===== config.mk =====
export PLATFORM = ihp-sg13g2
export DESIGN_NAME = distram_req_ctrl
export DESIGN_NICKNAME = d
export VERILOG_FILES = /design/src/rtl/distram_req_ctrl.sv
export SDC_FILE = /design/constraint.sdc
export NUM_CORES = 1
export LEC_CHECK = 0
export BUFFER_PORTS_ARGS = -buffer_cell sg13g2_buf_4
export CAP_MARGIN = 20
export CELL_PAD_IN_SITES_DETAIL_PLACEMENT = 1
export CELL_PAD_IN_SITES_GLOBAL_PLACEMENT = 1
export CORE_AREA = 20 20 412 415
export DETAILED_ROUTE_END_ITERATION = 8
export DIE_AREA = 0 0 432 435
export PLACE_DENSITY = 0.64
export SLEW_MARGIN = 10
export SYNTH_ARGS = -nofsm -noshare
export SYNTH_HDL_FRONTEND = slang
export SYNTH_SLANG_ARGS = --single-unit

===== constraint.sdc =====
create_clock -name clk -period 1.1 [get_ports clk]
set_input_delay 0.055 -clock clk [delete_from_list [all_inputs] [get_ports clk]]
set_output_delay 0.055 -clock clk [all_outputs]
set_load 0.05 [all_outputs]

===== src/rtl/distram_req_ctrl.sv =====
// Valid/ready request front-end for a read-first bit-write-enable distributed RAM.
// Tracks the 1-cycle read latency and queues every response (read data or pre-write data).
module distram_req_ctrl #(
  parameter int unsigned MEM_DATAWIDTH = 128,
  parameter int unsigned MEM_ADDRWIDTH = 14,
  parameter int unsigned TAG_WIDTH     = 4,
  parameter int unsigned RSP_DEPTH     = 4
) (
  input  logic                       clk,
  input  logic                       reset,
  input  logic                       req_valid,
  output logic                       req_ready,
  input  logic                       req_we,
  input  logic [MEM_DATAWIDTH/8-1:0] req_be,
  input  logic [MEM_ADDRWIDTH-1:0]   req_addr,
  input  logic [MEM_DATAWIDTH-1:0]   req_data,
  input  logic [TAG_WIDTH-1:0]       req_tag,
  output logic                       rsp_valid,
  input  logic                       rsp_ready,
  output logic [MEM_DATAWIDTH-1:0]   rsp_data,
  output logic                       rsp_we,
  output logic [TAG_WIDTH-1:0]       rsp_tag,
  output logic                       mem_en,
  output logic [MEM_DATAWIDTH-1:0]   mem_we,
  output logic [MEM_ADDRWIDTH-1:0]   mem_addr,
  output logic [MEM_DATAWIDTH-1:0]   mem_din,
  input  logic [MEM_DATAWIDTH-1:0]   mem_dout
);

  localparam int unsigned BeW  = MEM_DATAWIDTH / 8;
  localparam int unsigned PtrW = $clog2(RSP_DEPTH);
  localparam int unsigned CntW = PtrW + 1;

  logic                 acc;
  logic                 push;
  logic                 pop;
  logic [CntW-1:0]      occ;

  logic                 infl_v_q, infl_v_d;
  logic                 infl_we_q, infl_we_d;
  logic [TAG_WIDTH-1:0] infl_tag_q, infl_tag_d;

  logic [PtrW-1:0]      wr_ptr_q, wr_ptr_d;
  logic [PtrW-1:0]      rd_ptr_q, rd_ptr_d;
  logic [CntW-1:0]      cnt_q, cnt_d;

  logic [MEM_DATAWIDTH-1:0] fifo_data_q [RSP_DEPTH];
  logic                     fifo_we_q   [RSP_DEPTH];
  logic [TAG_WIDTH-1:0]     fifo_tag_q  [RSP_DEPTH];

  // The in-flight slot is reserved up front, so the unconditional push never overflows.
  assign occ       = cnt_q + CntW'(infl_v_q);
  assign req_ready = (occ < CntW'(RSP_DEPTH)) & ~reset;
  assign acc       = req_valid & req_ready;

  assign mem_en   = acc;
  assign mem_addr = req_addr;
  assign mem_din  = req_data;

  always_comb begin
    mem_we = '0;
    for (int unsigned b = 0; b < BeW; b++) begin
      mem_we[b*8 +: 8] = {8{acc & req_we & req_be[b]}};
    end
  end

  assign push      = infl_v_q;
  assign rsp_valid = (cnt_q != '0);
  assign pop       = rsp_valid & rsp_ready;
  assign rsp_data  = fifo_data_q[rd_ptr_q];
  assign rsp_we    = fifo_we_q[rd_ptr_q];
  assign rsp_tag   = fifo_tag_q[rd_ptr_q];

  always_comb begin
    infl_v_d   = acc;
    infl_we_d  = acc ? req_we : infl_we_q;
    infl_tag_d = acc ? req_tag : infl_tag_q;
    wr_ptr_d   = push ? wr_ptr_q + PtrW'(1) : wr_ptr_q;
    rd_ptr_d   = pop ? rd_ptr_q + PtrW'(1) : rd_ptr_q;
    cnt_d      = cnt_q;
    unique case ({push, pop})
      2'b10:   cnt_d = cnt_q + CntW'(1);
      2'b01:   cnt_d = cnt_q - CntW'(1);
      default: cnt_d = cnt_q;
    endcase
  end

  always_ff @(posedge clk) begin
    if (reset) begin
      infl_v_q <= 1'b0;
      wr_ptr_q <= '0;
      rd_ptr_q <= '0;
      cnt_q    <= '0;
    end else begin
      infl_v_q <= infl_v_d;
      wr_ptr_q <= wr_ptr_d;
      rd_ptr_q <= rd_ptr_d;
      cnt_q    <= cnt_d;
    end
  end

  always_ff @(posedge clk) begin
    infl_we_q  <= infl_we_d;
    infl_tag_q <= infl_tag_d;
  end

  // Payload storage needs no reset; validity lives entirely in the pointers and count.
  always_ff @(posedge clk) begin
    if (push) begin
      fifo_data_q[wr_ptr_q] <= mem_dout;
      fifo_we_q[wr_ptr_q]   <= infl_we_q;
      fifo_tag_q[wr_ptr_q]  <= infl_tag_q;
    end
  end

endmodule


==> flow_metrics.py, run 1 <==
metrics = {
    "routing": {
        "drc": 0,
        "final_antenna_net_count": 0,
        "routed_wl_um": 102000,
        "firstDrtPassIters": 4,
        "drtIter0Drc": 452,
        "drt-vias-per-instance": 5.47,
        "vias": 15150,
        "avgRoutedWirePerCell_um": 36.8,
    },
    "hold_path": {
        "hold_depth": 3,
        "hold_class": "input port to flip-flop",
    },
    "worst_setup_path": {
        "path_buf_inv": 3,
        "cp_slowest_stage_delay_ps": 200,
        "crit_cells": 7,
        "crit_type": "flip-flop to primary output",
        "start_kind": "flip-flop",
        "arrival_ps": 1460,
        "crit_path_max_fanout": 8,
        "crit_family": "simple AND/OR/NAND/NOR gates",
        "r2r_cells": 10,
        "worst_ep_required_time_ps": 1040,
        "crit_chain": "nand3_1, xor2_1, and3_1, buf_8, buf_1, and2_2, buf_4",
        "crit_slowest_cell": "and2_2",
        "end_kind": "primary output",
    },
    "synthesis": {
        "synth_top_cell_by_area": "dfrbpq_1",
        "synth_top_area_share": 0.586,
        "ys_seq_elements": 547,
        "synth_area_um2": 45700,
        "syn_inst": 1636,
        "ys_types": 30,
        "yosysSeqAreaShare": 0.586,
        "synth_flop_cell": "dfrbpq_1",
        "syn_avg_cell_area_um2": 27.9,
        "synth_area_leaders": "dfrbpq_1, mux2_1, mux4_1",
        "yosys_warnings": 1,
    },
    "place": {
        "dpl.hpwl_um": 73300,
        "gp_congestion": 0.606,
        "dp_cells": 2424,
        "placement.io_buffers": 416,
        "placed_area_um2": 55500,
        "post-place-ws_ps": -126,
    },
    "floorplanning": {
        "tapCellCount": 0,
        "fp.dieH_um": 435,
        "die_w_um": 432,
        "rows": 103,
        "start_util": 0.300,
        "design.core.area_um2": 152000,
        "die-area_um2": 188000,
        "pin_count": 701,
    },
    "timing": {
        "worstMarginPinSlew_ps": 189,
        "relSlewSlack": 0.925,
        "max_freq_mhz": 662,
        "setup_slack_ps": -411,
        "skew_ps": 7.89,
        "hold_violations": 0,
        "min_period_ps": 1510,
        "drv_fanout": 1,
        "fin_crit_sh": 1.37,
        "rsz0062_at_grt": "true",
        "setup_viol": 517,
        "slew_violations": 0,
    },
    "global_routing": {
        "grt_pass1_wl_um": 144000,
        "antenna_found_initial": 0,
        "track_usage": 0.0670,
        "grt_pass1_vias": 17798,
        "grt_remaining_overflow": 0,
        "grt_max_degree": 17,
    },
    "power_and_ir_drop": {
        "p_leak_nw": 5820,
        "peakVddDrop_uv": 13600,
        "p_per_area_nw_per_um2": 969,
    },
    "final_layout": {
        "regArea_um2": 26800,
        "n_antenna_cell": 0,
        "multiInputGateArea_um2": 15400,
        "final_nets": 3054,
        "finalNonFillerCells": 2769,
        "drive_gt1_frac": 0.285,
        "area_delta_synth_final_pct": 50.8,
        "n_fill_cell": 8957,
        "fin_area_um2": 68900,
        "finish.utilization": 0.452,
    },
    "clock_network": {
        "cts.clk_slew.worst_paths_ps": 30,
        "clock_sinks": 547,
        "clock_latency_ps": 340,
        "clock_path_buffers": 3,
        "root_buffer": "buf_16",
        "tritoncts": "built",
        "numCtsBuffers": 86,
        "h-tree-depth": 4,
    },
    "status": {
        "status": "complete, but fails checks",
        "violations": "fanout limit, setup timing",
    },
    "flow_run": {
        "drv_cap": 0,
    },
}
-- report_power, final --
| group | switching (mW) | total, mW | internal, mW |
|---|---|---|---|
| Combinational | 5.75 | 13.4 | 7.66 |
| Sequential | 1.60 | 34.2 | 32.6 |
| Clock | 6.32 | 19.2 | 12.9 |
-- synthesized netlist by cell type, types with 4 or more instances --
cell type / count
dfrbpq_1: 547
mux2_1: 537
buf_1: 268
mux4_1: 133
buf_8: 32
buf_2: 31
buf_4: 25
and2_1: 17
nor2_1: 7
nor2b_1: 6
buf_16: 4
xor2_1: 4
-- cell usage in the layout, fill, tap and decap left out, types with 2 or more instances in the layout --
| cell type | n |
|---|---|
| a21oi_1 | 2 |
| and2_2 | 16 |
| buf_1 | 52 |
| buf_16 | 249 |
| buf_2 | 39 |
| buf_4 | 292 |
| buf_8 | 182 |
| dfrbpq_1 | 542 |
| dfrbpq_2 | 5 |
| dlygate4sd3_1 | 133 |
| mux2_1 | 537 |
| mux4_1 | 133 |
| nand2_2 | 2 |
| nand3_1 | 3 |
| nor2_1 | 6 |
| nor2b_1 | 5 |
| tiehi | 547 |
| xnor2_1 | 3 |
| xor2_1 | 4 |
-- registers in the layout, indices dropped and copies added (netlist names), named ones only --
name	flops
fifo_tag_q	16
fifo_data_q	512
rd_ptr_q	2
infl_tag_q	4
cnt_q	3
infl_we_q	1
infl_v_q	1
wr_ptr_q	2
fifo_we_q	4
-- path summary, 6_finish.rpt --
check	start	end	slack (ps)
hold reg to reg	fifo_data_q[1][65]	fifo_data_q[1][65]	310
setup / recovery	cnt_q[1]	mem_we[25]	-410
hold / removal	reset	flip-flop	100
setup reg to reg	cnt_q[1]	infl_tag_q[0]	-110
-- area by class of cell --
type	count	share of cell area
Multi-Input combinational cell	725	0.223
Tie cell	547	0.0576
Sequential cell	547	0.389
Inverter	3	0.000500
Timing Repair Buffer	849	0.265
Clock buffer	98	0.0645
-- tightest hold or removal path: stages --
cell	delay, ps
buf_4	80
buf_1	180
nor2_1	70
-- kinds of logic (layout without fill, tap and decap cells) --
| family | after synthesis | after routing | share of synthesized area |
|---|---|---|---|
| other | 1 | 547 | 0.000159 |
| flip-flops | 547 | 547 | 0.586 |
| AO/OA/AOI/OAI | 5 | 5 | 0.00119 |
| multiplexers | 670 | 670 | 0.324 |
| buffers and inverters | 363 | 950 | 0.0775 |
| AND/OR/NAND/NOR | 43 | 43 | 0.00885 |
| XOR/XNOR | 7 | 7 | 0.00222 |
-- per-layer routing --
layer   routed length [um]  global-route usage  share of wire  vias to the layer above
Metal3               48700               0.119           0.48                       87
Metal5                   0                   0              0                        -
Metal4                 717            0.000712         0.0070                        0
Metal2               52500               0.151           0.52                     7068
Metal1                   -                   -              -                     7995
-- what timing repair did --
action	4_1_cts	5_1_grt
hold buffers	133	0
pin swaps	8	9
resized for setup	203	283
endpoints found under the hold margin	522	0
setup buffers	45	92
setup endpoints to repair	506	703
-- metrics by stage --
step | power [mW] | hold WS [ps] | TNS [ps]
3_5_place_dp | 45.8 | 110 | -15250
3_3_place_gp | 45.5 | 110 | -13460
6_report | 66.8 | 95.7 | -76610
5_1_grt | 69.1 | 58.9 | -142450
2_1_floorplan | 42.3 | 184 | -13910
4_1_cts | 66.8 | 9.43 | -105700
(Power assumes the default switching activity.)
==> run 2, diff against run 1 <==
--- a/config.mk
+++ b/config.mk
@@ -5,14 +5,15 @@
 export SDC_FILE = /design/constraint.sdc
 export NUM_CORES = 1
 export LEC_CHECK = 0
+export ABC_AREA = 1
 export BUFFER_PORTS_ARGS = -buffer_cell sg13g2_buf_4
 export CAP_MARGIN = 20
 export CELL_PAD_IN_SITES_DETAIL_PLACEMENT = 1
 export CELL_PAD_IN_SITES_GLOBAL_PLACEMENT = 1
-export CORE_AREA = 20 20 412 415
+export CORE_AREA = 20 20 422 425
 export DETAILED_ROUTE_END_ITERATION = 8
-export DIE_AREA = 0 0 432 435
-export PLACE_DENSITY = 0.64
+export DIE_AREA = 0 0 442 445
+export PLACE_DENSITY = 0.67
 export SLEW_MARGIN = 10
 export SYNTH_ARGS = -nofsm -noshare
 export SYNTH_HDL_FRONTEND = slang
==> flow_metrics.py, run 2 <==
metrics = {
    "status": {
        "status": "complete, but fails checks",
        "violations": "fanout limit, setup timing",
    },
    "synthesis": {
        "syn_avg_cell_area_um2": 16.2,
        "synth_top_area_share": 0.558,
        "ys_seq_elements": 547,
        "synth_top_cell_by_area": "dfrbpq_1",
        "ys_types": 26,
        "yosysMostFrequentCell": "nand2_1",
        "synth_area_leaders": "dfrbpq_1, nand2_1, a21oi_1",
        "synth_area_um2": 48000,
        "synthTopCellsByCount": "nand2_1, dfrbpq_1, a21oi_1",
        "syn_inst": 2965,
        "yosys_warnings": 1,
        "synth_flop_cell": "dfrbpq_1",
        "yosysSeqAreaShare": 0.558,
    },
    "final_layout": {
        "regArea_um2": 26800,
        "reg_top3": "fifo_data_q x512, fifo_tag_q x16",
        "fin_area_um2": 69800,
        "drive_gt1_frac": 0.248,
        "n_fill_cell": 10714,
        "finalNonFillerCells": 4161,
        "finish.utilization": 0.434,
        "final_nets": 4446,
        "multiInputGateArea_um2": 15800,
        "largest_reg_flops": 512,
        "final_cell_mix": "nand2_1, tiehi, dfrbpq_1",
        "final_common_cell": "nand2_1",
        "regMostFlops": "fifo_data_q",
        "n_antenna_cell": 0,
        "area_delta_synth_final_pct": 45.4,
    },
    "routing": {
        "wirelength_metal2_um": 64400,
        "drtIter0Drc": 849,
        "drc": 0,
        "final_antenna_net_count": 0,
        "routed_wl_um": 119000,
        "firstDrtPassIters": 5,
        "drt-vias-per-instance": 5.31,
        "metal3_length_um": 54100,
        "vias": 22075,
        "metal4WireLength_um": 754,
        "avgRoutedWirePerCell_um": 28.7,
    },
    "clock_network": {
        "numCtsBuffers": 86,
        "clock_latency_ps": 340,
        "tritoncts": "built",
        "clock_path_buffers": 3,
        "h-tree-depth": 4,
        "clock_sinks": 547,
        "root_buffer": "buf_16",
        "cts.clk_slew.worst_paths_ps": 20,
        "hold_buffers": 135,
    },
    "worst_setup_path": {
        "crit_path_max_fanout": 8,
        "path_buf_inv": 5,
        "crit_cells": 10,
        "arrival_ps": 1410,
        "crit_family": "buffers and inverters",
        "crit_type": "flip-flop to primary output",
        "r2r_cells": 9,
        "worst_ep_required_time_ps": 1040,
        "start_kind": "flip-flop",
        "end_kind": "primary output",
        "crit_chain": "nand2_2, inv_4, a21oi_2, nor3_2, nand3_1, buf_4, buf_8, nor2b_2, buf_8, buf_4",
        "crit_slowest_cell": "dfrbpq_2",
        "cp_slowest_stage_delay_ps": 190,
    },
    "timing": {
        "drv_fanout": 1,
        "hold_slack_ps": 78.6,
        "fin_crit_sh": 1.33,
        "setup_slack_ps": -368,
        "rsz0062_at_grt": "true",
        "relSlewSlack": 0.897,
        "setup_viol": 365,
        "min_period_ps": 1470,
        "slew_violations": 0,
        "hold_violations": 0,
        "skew_ps": 19.0,
        "worstMarginPinSlew_ps": 258,
        "max_freq_mhz": 681,
    },
    "floorplanning": {
        "rows": 106,
        "die_w_um": 442,
        "design.core.area_um2": 161000,
        "tapCellCount": 0,
        "die-area_um2": 197000,
        "pin_count": 701,
        "fp.dieH_um": 445,
        "start_util": 0.298,
    },
    "global_routing": {
        "grt_pass1_wl_um": 177000,
        "grt_remaining_overflow": 0,
        "grt_use_metal2": 0.183,
        "grt_pass1_vias": 24270,
        "antenna_found_initial": 2,
        "use_metal3": 0.127,
        "grt_use_metal4": 0.000874,
        "top_usage_layer": "Metal2",
        "grt_max_degree": 17,
        "track_usage": 0.0762,
    },
    "power_and_ir_drop": {
        "peakVddDrop_uv": 37100,
        "p_per_area_nw_per_um2": 1310,
        "p_leak_nw": 6010,
        "fin_total_pwr_mw": 91.7,
    },
    "place": {
        "placement.io_buffers": 416,
        "placed_area_um2": 58900,
        "dp_cells": 3888,
        "gp_congestion": 0.624,
        "dpl.hpwl_um": 89100,
    },
    "flow_run": {
        "drv_cap": 0,
    },
    "hold_path": {
        "hold_depth": 4,
        "hold_class": "input port to flip-flop",
    },
}
-- run 2: changes by cell type after synthesis, sizes merged, moves of 16 or more --
cell	previous run	this run
nand2	3	692
a21oi	2	402
mux2	537	0
o21ai	1	399
and2	17	1
mux4	133	0
a22oi	0	133
buf	360	470
nor2	7	141
inv	3	144
-- run 2: final timing paths --
path                   endpoint  slack, ps           from
max reg2reg  fifo_data_q[1][50]       -140       infl_v_q
min reg2reg       infl_tag_q[2]        280  infl_tag_q[2]
min                   infl_we_q         80         req_we
max                  mem_we[46]       -370       cnt_q[0]
-- run 2: per-layer routing --
layer / share of wire / vias to the layer above
Metal5: 0.00023 / -
Metal4: 0.0063 / 4
Metal3: 0.45 / 129
Metal2: 0.54 / 10089
Metal1: - / 11853
-- run 2: timing repair --
action / in CTS / in global routing
resized for setup: 239 / 230
endpoints found under the setup margin: 735 / 737
endpoints found under the hold margin: 525 / 1
pin swaps: 46 / 65
setup buffers: 13 / 37
-- run 2: cells by family (layout without fill, tap and decap cells) --
logic type / Yosys count / count (layout) / share of synthesized area
other: 1 / 547 / 0.000151
and+or+nand+nor: 868 / 868 / 0.134
AOI/OAI and AO/OA: 934 / 934 / 0.181
buffers and inverters: 614 / 1264 / 0.126
DFF: 547 / 547 / 0.558
xor gates and xnor gates: 1 / 1 / 0.000302
-- run 2: stage by stage --
stage	setup TNS (ps)	setup WS, ps
floorplan	-31230	-299
global placement	-30440	-161
detailed placement	-46050	-366
CTS	-127690	-454
global route	-183770	-575
finish	-73210	-368
-- run 2: area by class of cell --
cell class	instances	share of cell area
clock buffers	98	0.0637
inverters	144	0.0115
multi-input cells	1803	0.227
flip-flops and latches	547	0.384
tie cells	547	0.0569
repair buffers	1022	0.257
-- run 2: power by group --
part / switching [mW] / internal [mW] / total (mW)
combinational: 17.3 / 15.6 / 32.9
clock: 6.58 / 12.9 / 19.5
sequential: 2.84 / 36.5 / 39.3
total: 26.7 / 65.0 / 91.7
-- run 2: worst register-to-register path: stages (launching register included) --
cell	delay, ps
dfrbpq_2	210
nand2_2	50
inv_1	40
nand2_1	80
buf_8	130
buf_4	160
buf_4	130
buf_1	180
nand2_1	90
o21ai_1	50
==> run 3, diff against run 2 <==
--- a/config.mk
+++ b/config.mk
@@ -8,12 +8,12 @@
 export ABC_AREA = 1
 export BUFFER_PORTS_ARGS = -buffer_cell sg13g2_buf_4
 export CAP_MARGIN = 20
-export CELL_PAD_IN_SITES_DETAIL_PLACEMENT = 1
-export CELL_PAD_IN_SITES_GLOBAL_PLACEMENT = 1
+export CELL_PAD_IN_SITES_DETAIL_PLACEMENT = 2
+export CELL_PAD_IN_SITES_GLOBAL_PLACEMENT = 2
 export CORE_AREA = 20 20 422 425
 export DETAILED_ROUTE_END_ITERATION = 8
 export DIE_AREA = 0 0 442 445
-export PLACE_DENSITY = 0.67
+export PLACE_DENSITY = 0.75
 export SLEW_MARGIN = 10
 export SYNTH_ARGS = -nofsm -noshare
 export SYNTH_HDL_FRONTEND = slang
==> constraint.sdc (replaced) <==
create_clock -name clk -period 1.8 [get_ports clk]
set_input_delay 0.09 -clock clk [delete_from_list [all_inputs] [get_ports clk]]
set_output_delay 0.09 -clock clk [all_outputs]
set_load 0.05 [all_outputs]
==> flow_metrics.py, run 3 (synthesis gave the netlist of run 2 again) <==
metrics = {
    "global_routing": {
        "grt_remaining_overflow": 0,
        "grt_pass1_wl_um": 184000,
        "grt_pass1_vias": 24809,
        "track_usage": 0.0793,
        "grt_max_degree": 17,
        "antenna_found_initial": 2,
    },
    "clock_network": {
        "cts.clk_slew.worst_paths_ps": 20,
        "tritoncts": "built",
        "root_buffer": "buf_16",
        "numCtsBuffers": 86,
        "h-tree-depth": 4,
        "clock_path_buffers": 3,
        "clock_sinks": 547,
        "clock_latency_ps": 340,
    },
    "timing": {
        "worstMarginPinSlew_ps": 299,
        "max_freq_mhz": 603,
        "skew_ps": 14.8,
        "hold_slack_ps": 132,
        "fin_crit_sh": 0.921,
        "min_period_ps": 1660,
        "hold_violations": 0,
        "relSlewSlack": 0.881,
        "drv_fanout": 1,
        "slew_violations": 0,
        "setup_viol": 0,
    },
    "hold_path": {
        "hold_path_end": "infl_we_q",
        "hold_class": "input port to flip-flop",
        "worstHoldStart": "req_we",
        "hold_depth": 4,
    },
    "routing": {
        "final_antenna_net_count": 0,
        "drt-vias-per-instance": 5.32,
        "drtIter0Drc": 778,
        "avgRoutedWirePerCell_um": 29.9,
        "firstDrtPassIters": 4,
        "routed_wl_um": 122000,
        "vias": 21740,
        "drc": 0,
    },
    "floorplanning": {
        "pin_count": 701,
        "die-area_um2": 197000,
        "start_util": 0.298,
        "design.core.area_um2": 161000,
        "die_w_um": 442,
        "rows": 106,
        "tapCellCount": 0,
        "fp.dieH_um": 445,
    },
    "worst_setup_path": {
        "r2r-start": "cnt_q[0]",
        "r2r_cells": 9,
        "r2r-end": "infl_tag_q[2]",
        "worst_ep_required_time_ps": 2030,
        "crit_path_max_fanout": 6,
        "arrival_ps": 1880,
        "end_kind": "flip-flop",
        "rrSetupSlack_ps": 140,
        "crit_type": "flip-flop to flip-flop",
        "start_kind": "flip-flop",
    },
    "power_and_ir_drop": {
        "peakVddDrop_uv": 21800,
        "fin_total_pwr_mw": 51.2,
        "p_per_area_nw_per_um2": 810,
        "p_leak_nw": 6500,
    },
    "status": {
        "violations": "fanout limit",
        "status": "complete, but fails checks",
    },
    "place": {
        "dpl.hpwl_um": 91800,
        "gp_congestion": 0.615,
        "placement.io_buffers": 416,
    },
    "final_layout": {
        "final_cell_mix": "nand2_1, tiehi, dfrbpq_1",
        "regArea_um2": 26800,
        "n_fill_cell": 10656,
        "multiInputGateArea_um2": 15200,
        "largest_reg_flops": 512,
        "regMostFlops": "fifo_data_q",
        "reg_top3": "fifo_data_q x512, fifo_tag_q x16",
        "final_common_cell": "nand2_1",
        "area_delta_synth_final_pct": 31.6,
        "drive_gt1_frac": 0.164,
        "final_nets": 4367,
    },
    "flow_run": {
        "drv_cap": 0,
    },
}
==> run 3: changes by cell type in the layout (fill, tap and decap cells not counted), moves of 3 or more <==
cell,delta
dlygate4sd3_1,+6
buf_8,-189
a21oi_2,-66
a21oi_1,+66
dfrbpq_2,-3
buf_1,+127
nand2_2,-80
buf_4,+53
nand2_1,+80
buf_2,-4
buf_16,-72
dfrbpq_1,+3
==> run 3: per-layer routing <==
| layer | GRT usage | wire length [um] | vias to the layer above |
|---|---|---|---|
| Metal3 | 0.131 | 55600 | 93 |
| Metal5 | 0 | 14 | - |
| Metal1 | - | - | 11682 |
| Metal4 | 0.000213 | 619 | 2 |
| Metal2 | 0.192 | 66000 | 9963 |
==> run 3: cell type report <==
cell class / count / area share
sequential: 547 / 0.424
timing repair buffer: 943 / 0.190
tie: 547 / 0.0628
multi-input combinational: 1803 / 0.240
antenna: 1 / 0.0000861
clock buffer: 98 / 0.0703
inverter: 144 / 0.0126
==> run 3: repair_timing <==
item                                   CTS  global route
endpoints found under the hold margin  518             0
hold buffers                           141             0
setup endpoints to repair              240           211
resized for setup                       19            61
setup buffers                           18             3
pin swaps                                1             8
==> run 3: worst max-delay path by stage <==
stage | start | endpoint | cells after the start
floorplan | cnt_q[0] | mem_we[10] | 9
global placement | flip-flop | rsp_data[103] | 7
CTS | cnt_q[0] | mem_we[68] | 8
detailed placement | infl_v_q | fifo_data_q[0][22] | 9
finish | cnt_q[0] | infl_tag_q[2] | 9
global route | flip-flop | rsp_data[83] | 8
==> run 3: critical path, cell delays in order, from the launching register on <==
cell and delay (ps):
dfrbpq_1 220, nand2_2 100, inv_4 40, a21oi_2 50, nor3_2 90, buf_1 160
nand3_1 90, dlygate4sd3_1 390, nand2_1 40, dlygate4sd3_1 360
==> run 3: power breakdown <==
group / switching [mW] / total, mW / internal, mW
Combinational: 9.82 / 15.4 / 5.62
Sequential: 1.62 / 23.9 / 22.3
Clock: 3.97 / 11.9 / 7.90
Total: 15.4 / 51.2 / 35.8
==> run 3: per-stage QoR <==
step,cell area [um2],util,std cells,setup TNS (ps),setup slack (ps)
final,63200,0.393,4083,0,142
after global routing,63200,0.393,4083,-11.2,-7.33
after global placement,55800,0.346,3820,0,191
after CTS,63000,0.391,4079,-173,-22.6
after floorplan,52000,-,3511,0,196
after detailed placement,55800,0.347,3822,0,141
